==> src/rtl/pipe_ctrl_pkg.sv <==
// Shared types for the RSA ASIP pipeline hazard/control unit.
package pipe_ctrl_pkg;

   typedef enum logic [1:0] {
      FWD_REG = 2'b00,
      FWD_MEM = 2'b01,
      FWD_WB  = 2'b10
   } fwd_sel_t;

   typedef enum logic {
      RUN     = 1'b0,
      MC_WAIT = 1'b1
   } state_t;

endpackage

==> src/rtl/fwd_unit.sv <==
// EX operand forwarding select for one source operand; MEM ALU result beats WB data.
module fwd_unit
   import pipe_ctrl_pkg::*;
#(
   parameter int unsigned RW       = 5,
   parameter bit          ZERO_REG = 1'b1
) (
   input  logic [RW-1:0] src,
   input  logic [RW-1:0] rw_mem,
   input  logic [RW-1:0] rw_wb,
   input  logic          wr_en_mem,
   input  logic          wd_sel_mem,
   input  logic          wr_en_wb,
   output fwd_sel_t      sel
);

   function automatic logic reg_match(input logic [RW-1:0] x, input logic [RW-1:0] y);
      return (x == y) && !(ZERO_REG && (y == '0));
   endfunction

   // A load still in MEM has no data yet, so only ALU results forward from MEM.
   always_comb begin
      sel = FWD_REG;
      if (wr_en_mem && !wd_sel_mem && reg_match(src, rw_mem)) begin
         sel = FWD_MEM;
      end else if (wr_en_wb && reg_match(src, rw_wb)) begin
         sel = FWD_WB;
      end
   end

endmodule

==> src/rtl/pipe_hazard_ctrl.sv <==
// Hazard and pipeline-control unit: forwarding, load-use stalls, branch flushes,
// multicycle-EX holds with timeout, and saturating stall/flush counters.
module pipe_hazard_ctrl
   import pipe_ctrl_pkg::*;
#(
   parameter int unsigned RW       = 5,
   parameter int unsigned CW       = 16,
   parameter int unsigned MC_MAX   = 64,
   parameter bit          ZERO_REG = 1'b1
) (
   input  logic          clock,
   input  logic          reset,
   input  logic [RW-1:0] ra_id,
   input  logic [RW-1:0] rb_id,
   input  logic [RW-1:0] ra_ex,
   input  logic [RW-1:0] rb_ex,
   input  logic [RW-1:0] rw_ex,
   input  logic [RW-1:0] rw_mem,
   input  logic [RW-1:0] rw_wb,
   input  logic          wr_en_ex,
   input  logic          wr_en_mem,
   input  logic          wr_en_wb,
   input  logic          wd_sel_ex,
   input  logic          wd_sel_mem,
   input  logic          branch_taken,
   input  logic          mc_start,
   input  logic          mc_done,
   output logic          pc_stall,
   output logic          ifid_stall,
   output logic          idex_hold,
   output logic          idex_bubble,
   output logic          ifid_flush,
   output logic          idex_flush,
   output logic [1:0]    fwd_a,
   output logic [1:0]    fwd_b,
   output logic          busy,
   output logic          mc_err,
   output logic [CW-1:0] stall_cnt,
   output logic [CW-1:0] flush_cnt
);

   localparam int unsigned TW = $clog2(MC_MAX + 1);

   state_t        state;
   logic [TW-1:0] tmo;
   logic          lu;
   logic          mc_stall;
   fwd_sel_t      sel_a;
   fwd_sel_t      sel_b;

   function automatic logic reg_match(input logic [RW-1:0] x, input logic [RW-1:0] y);
      return (x == y) && !(ZERO_REG && (y == '0));
   endfunction

   fwd_unit #(.RW(RW), .ZERO_REG(ZERO_REG)) u_fwd_a (
      .src(ra_ex), .rw_mem(rw_mem), .rw_wb(rw_wb), .wr_en_mem(wr_en_mem),
      .wd_sel_mem(wd_sel_mem), .wr_en_wb(wr_en_wb), .sel(sel_a)
   );

   fwd_unit #(.RW(RW), .ZERO_REG(ZERO_REG)) u_fwd_b (
      .src(rb_ex), .rw_mem(rw_mem), .rw_wb(rw_wb), .wr_en_mem(wr_en_mem),
      .wd_sel_mem(wd_sel_mem), .wr_en_wb(wr_en_wb), .sel(sel_b)
   );

   assign fwd_a = reset ? FWD_REG : sel_a;
   assign fwd_b = reset ? FWD_REG : sel_b;

   // Pipe-register controls; priority reset > multicycle > branch > load-use.
   always_comb begin
      pc_stall    = 1'b0;
      ifid_stall  = 1'b0;
      idex_hold   = 1'b0;
      idex_bubble = 1'b0;
      ifid_flush  = 1'b0;
      idex_flush  = 1'b0;
      busy        = 1'b0;
      lu          = wr_en_ex && wd_sel_ex &&
                    (reg_match(ra_id, rw_ex) || reg_match(rb_id, rw_ex));
      mc_stall    = (state == MC_WAIT) ? !mc_done : (mc_start && !mc_done);
      if (reset) begin
         ifid_flush = 1'b1;
         idex_flush = 1'b1;
      end else if (state == MC_WAIT) begin
         pc_stall   = mc_stall;
         ifid_stall = mc_stall;
         idex_hold  = mc_stall;
         busy       = mc_stall;
      end else if (mc_stall) begin
         pc_stall   = 1'b1;
         ifid_stall = 1'b1;
         idex_hold  = 1'b1;
      end else if (branch_taken) begin
         ifid_flush = 1'b1;
         idex_flush = 1'b1;
      end else if (lu) begin
         pc_stall    = 1'b1;
         ifid_stall  = 1'b1;
         idex_bubble = 1'b1;
      end
   end

   always_ff @(posedge clock) begin
      if (reset) begin
         state     <= RUN;
         tmo       <= '0;
         mc_err    <= 1'b0;
         stall_cnt <= '0;
         flush_cnt <= '0;
      end else begin
         case (state)
            RUN: begin
               if (mc_start && !mc_done) begin
                  state <= MC_WAIT;
                  tmo   <= TW'(1);
               end
            end
            MC_WAIT: begin
               if (mc_done) begin
                  state <= RUN;
               end else if (tmo == TW'(MC_MAX)) begin
                  state  <= RUN;
                  mc_err <= 1'b1;
               end else begin
                  tmo <= tmo + TW'(1);
               end
            end
            default: state <= RUN;
         endcase
         if (pc_stall && (stall_cnt != '1)) begin
            stall_cnt <= stall_cnt + CW'(1);
         end
         if (ifid_flush && (flush_cnt != '1)) begin
            flush_cnt <= flush_cnt + CW'(1);
         end
      end
   end

endmodule

==> config.mk <==
export PLATFORM = asap7
export DESIGN_NAME = pipe_hazard_ctrl
export DESIGN_NICKNAME = d
export VERILOG_FILES = /design/src/rtl/pipe_ctrl_pkg.sv /design/src/rtl/fwd_unit.sv /design/src/rtl/pipe_hazard_ctrl.sv
export SDC_FILE = /design/constraint.sdc
export NUM_CORES = 1
export LEC_CHECK = 0
export BUFFER_PORTS_ARGS = -buffer_cell BUFx2_ASAP7_75t_R
export CORE_ASPECT_RATIO = 1.75
export CORE_MARGIN = 1
export CORE_UTILIZATION = 30
export CORNER = BC
export CTS_CLUSTER_DIAMETER = 20
export DETAILED_ROUTE_END_ITERATION = 12
export GPL_ROUTABILITY_DRIVEN = 0
export GPL_TIMING_DRIVEN = 0
export SYNTH_ARGS = -nofsm -noshare
export SYNTH_HDL_FRONTEND = slang
export SYNTH_HIERARCHICAL = 1
export SYNTH_MINIMUM_KEEP_SIZE = 0
export SYNTH_SLANG_ARGS = --single-unit
==> constraint.sdc <==
# times in ps, capacitances in fF
create_clock -name clock -period 260 [get_ports clock]
set_clock_uncertainty 10 [all_clocks]
set_input_delay 0 -clock clock [delete_from_list [all_inputs] [get_ports clock]]
set_output_delay 0 -clock clock [all_outputs]
set_load 0.5 [all_outputs]
==> run_results.csv <==
group,metric,value,unit
routing,antenna_left,0,
cells_and_area,nFillCells,657,
worst_setup_path,crit_path_start_kind,"flip-flop",
cells_and_area,final_nets,459,
worst_setup_path,arrival,268,ps
power_and_ir_drop,sw_frac_of_total,26.6,%
sta,grt_setup_unrepaired,"false",
logic_synthesis,yosys.area.top_type,"DFFHQNx1",
worst_setup_path,worstPathMaxFanout,10,
worst_setup_path,critPathSlowestCell,"DFFHQNx1",
logic_synthesis,netlist_top_cells_count,"INVx1, DFFHQNx1, AND3x1, OR3x1, NAND2x1",
global_routing,grt_max_degree,14,
clock_network,cts_tree,"done",
clock_network,clock_path_buffers,2,
routing,drcViolationCount,0,
global_routing,first_global_vias,3115,
floorplanning,initial_utilization,30.5,%
power_and_ir_drop,powerDensity,10200,mW/mm2
logic_synthesis,syn_area_per_cell,0.124,um2
floorplanning,coreArea,128,um2
clock_network,clock-sinks,41,
routing,drtIter0Drc,37,
logic_synthesis,synthDistinctLibCells,38,
logic_synthesis,ys_ff_latch,41,
power_and_ir_drop,combPwrFrac,19.6,%
worst_setup_path,crit_path_start,"flush_cnt[0]",
logic_synthesis,synthTopCellsByArea,"DFFHQNx1, XNOR2x2, INVx1",
sta,worst_pin_slew,49.9,ps
floorplanning,io_pins,89,
global_routing,grt_pass1_wl,1440,um
worst_setup_path,crit_path_max_incr_delay,53,ps
logic_synthesis,netlist.area_leader.share,30.7,%
floorplanning,dieArea,181,um2
worst_setup_path,r2r_slack,19,ps
power_and_ir_drop,seq_power_share,48.3,%
power_and_ir_drop,p_leak,0.0316,uW
logic_synthesis,post-synth-top-count-cell,"INVx1",
power_and_ir_drop,ir_drop,2.72,mV
global_routing,track_usage,6.15,%
worst_hold_path,min_path_type,"in -> reg",
clock_network,clkSlewWorstSetupHoldPaths,20,ps
logic_synthesis,syn_inst,314,
sta,setup_ws,18.6,ps
routing,drt_first_pass_iters,3,
cells_and_area,drive_gt1_share,44.8,%
cells_and_area,finish.instance_area,49.8,um2
sta,relSlewSlack,84.4,%
worst_setup_path,cp-end-kind,"flip-flop",
sta,fin_tns_setup,0,ps
logic_synthesis,synthesis.area,38.9,um2
worst_setup_path,r2r-start,"flush_cnt[0]",
routing,wl_per_cell,1.70,um
sta,hold_violations,0,
sta,post-route-period-util,92.9,%
cells_and_area,diodes,0,
cells_and_area,syn_to_final_growth,27.9,%
clock_network,numCtsBuffers,5,
clock_network,cts_root_buf,"BUFx4",
sta,hold-worst-slack,5.43,ps
worst_setup_path,path_common_cell,"BUFx2",
power_and_ir_drop,p_sw,135,uW
routing,vias,3023,
floorplanning,die_w,10.6,um
floorplanning,core.rowCount,55,
worst_setup_path,worstPathCellList,"OR5x1 > BUFx2 > OR2x2 > OAI22x1 > BUFx2 > OR4x1 > NAND2x1 > AND3x1",
power_and_ir_drop,p_int,372,uW
sta,fmax,4140,MHz
clock_network,clock_latency,43,ps
worst_setup_path,crit_type,"reg -> reg",
floorplanning,die_h,17.1,um
place,dp_hpwl,746,um
clock_network,postCtsSetupBuffers,0,
logic_synthesis,synthFlopType,"DFFHQNx1",
logic_synthesis,yosys_warnings,34,
global_routing,grt_remaining_overflow,0,
logic_synthesis,async_flop_share,0,%
clock_network,h-tree-depth,2,
sta,min_period,241,ps
routing,viasPerCell,5.76,
worst_hold_path,hold_path.startpoint,"mc_done",
power_and_ir_drop,design_power_total,507,uW
power_and_ir_drop,power_frac_clock,32.1,%
sta,drv_slew,0,
place,dpl-instance-area,48.5,um2
place,place_ws,15.4,ps
logic_synthesis,syn-num-nets,359,
run_status,status,"finished clean",
logic_synthesis,seq_area_frac_synth,30.7,%
sta,setup_violations,0,
worst_setup_path,critPathRequiredTime,287,ps
flow_run,cap_violations,0,
place,port_buffers,87,
routing,wl,893,um
[path summary, 6_finish.rpt]
path	depth (start not counted)	to
min	6	mc_err
min reg2reg	1	flush_cnt[15]
max	8	flush_cnt[7]
max reg2reg	8	flush_cnt[7]
[repair_timing]
item	4_1_cts	5_1_grt
endpoints found under the hold margin	16	0
resized for setup	0	0
hold buffers	6	0
[logic make-up after synthesis]
family	Yosys count	synth area share (%)
compound gates	49	14.9
simple gates	131	33.1
xor+xnor	32	13.4
buf+inv	61	7.86
flops	41	30.7
[power groups by stage]
stage / Sequential (uW) / Clock [uW] / Combinational (uW)
final: 245 / 162 / 99.5
after global routing: 245 / 171 / 104
after CTS: 245 / 165 / 100
after detailed placement: 254 / 0 / 98.1
after global placement: 254 / 0 / 97.4
after floorplan: 253 / 0 / 64.1
[sequential cells by signal, summed over array words and instances, names as in the netlist]
register and count:
state 1, mc_err 1, stall_cnt 16, flush_cnt 16
tmo 7
[area by class of cell]
type | count | area, um2 | share of cell area (%)
clock buffer | 6 | 0.744 | 1.49
multi-input combinational | 212 | 23.9 | 48.0
tap | 110 | 3.21 | 6.44
clock inverter | 2 | 0.146 | 0.293
inverter | 50 | 2.19 | 4.39
buffer | 11 | 0.875 | 1.76
timing repair buffer | 93 | 6.78 | 13.6
sequential | 41 | 12.0 | 24.0
[layout by cell type (no fill, tap or decap), types with 2 or more instances in the layout]
cell / instances
AND3x4: 2
OAI21x1: 9
OA21x2: 2
BUFx2: 103
AND2x4: 3
BUFx4: 5
AND5x1: 2
DFFHQNx1: 41
NAND2x1: 17
OA211x2: 10
NOR3x1: 2
OR5x1: 10
XOR2x2: 11
AOI22x1: 2
XNOR2x1: 6
OR4x2: 3
AND2x2: 13
NOR2x1: 11
OR2x2: 9
AOI211x1: 2
OR4x1: 9
AO21x1: 14
XNOR2x2: 15
AND4x1: 5
INVx1: 50
OR3x1: 20
INVx3: 2
AOI21x1: 5
AND3x1: 20
[worst max-delay path, delay by kind of cell, from the launching register on]
family / cells / cell delay, ps
compound gates: 1 / 16
buf+inv: 2 / 49
flops: 1 / 53
simple gates: 5 / 104
[layer usage]
metal  global-route usage, %  share of wire (%)  routed length [um]  up-vias
M2                      10.8                 34                 302     1568
M7                         0                  0                   0        -
M1                         -                  -                   -     1260
M6                         0                  0                   0        0
M4                      2.77                9.5                  85       30
M5                      1.81                2.7                  24        0
M3                      14.2                 54                 481      165
[per-stage QoR]
stage | utilization, % | std cells
2_1_floorplan | - | 314
3_3_place_gp | 38.0 | 511
3_5_place_dp | 38.0 | 511
4_1_cts | 39.1 | 525
5_1_grt | 39.1 | 525
6_report | 39.1 | 525
Note: power is estimated with default switching activity, not from simulation.
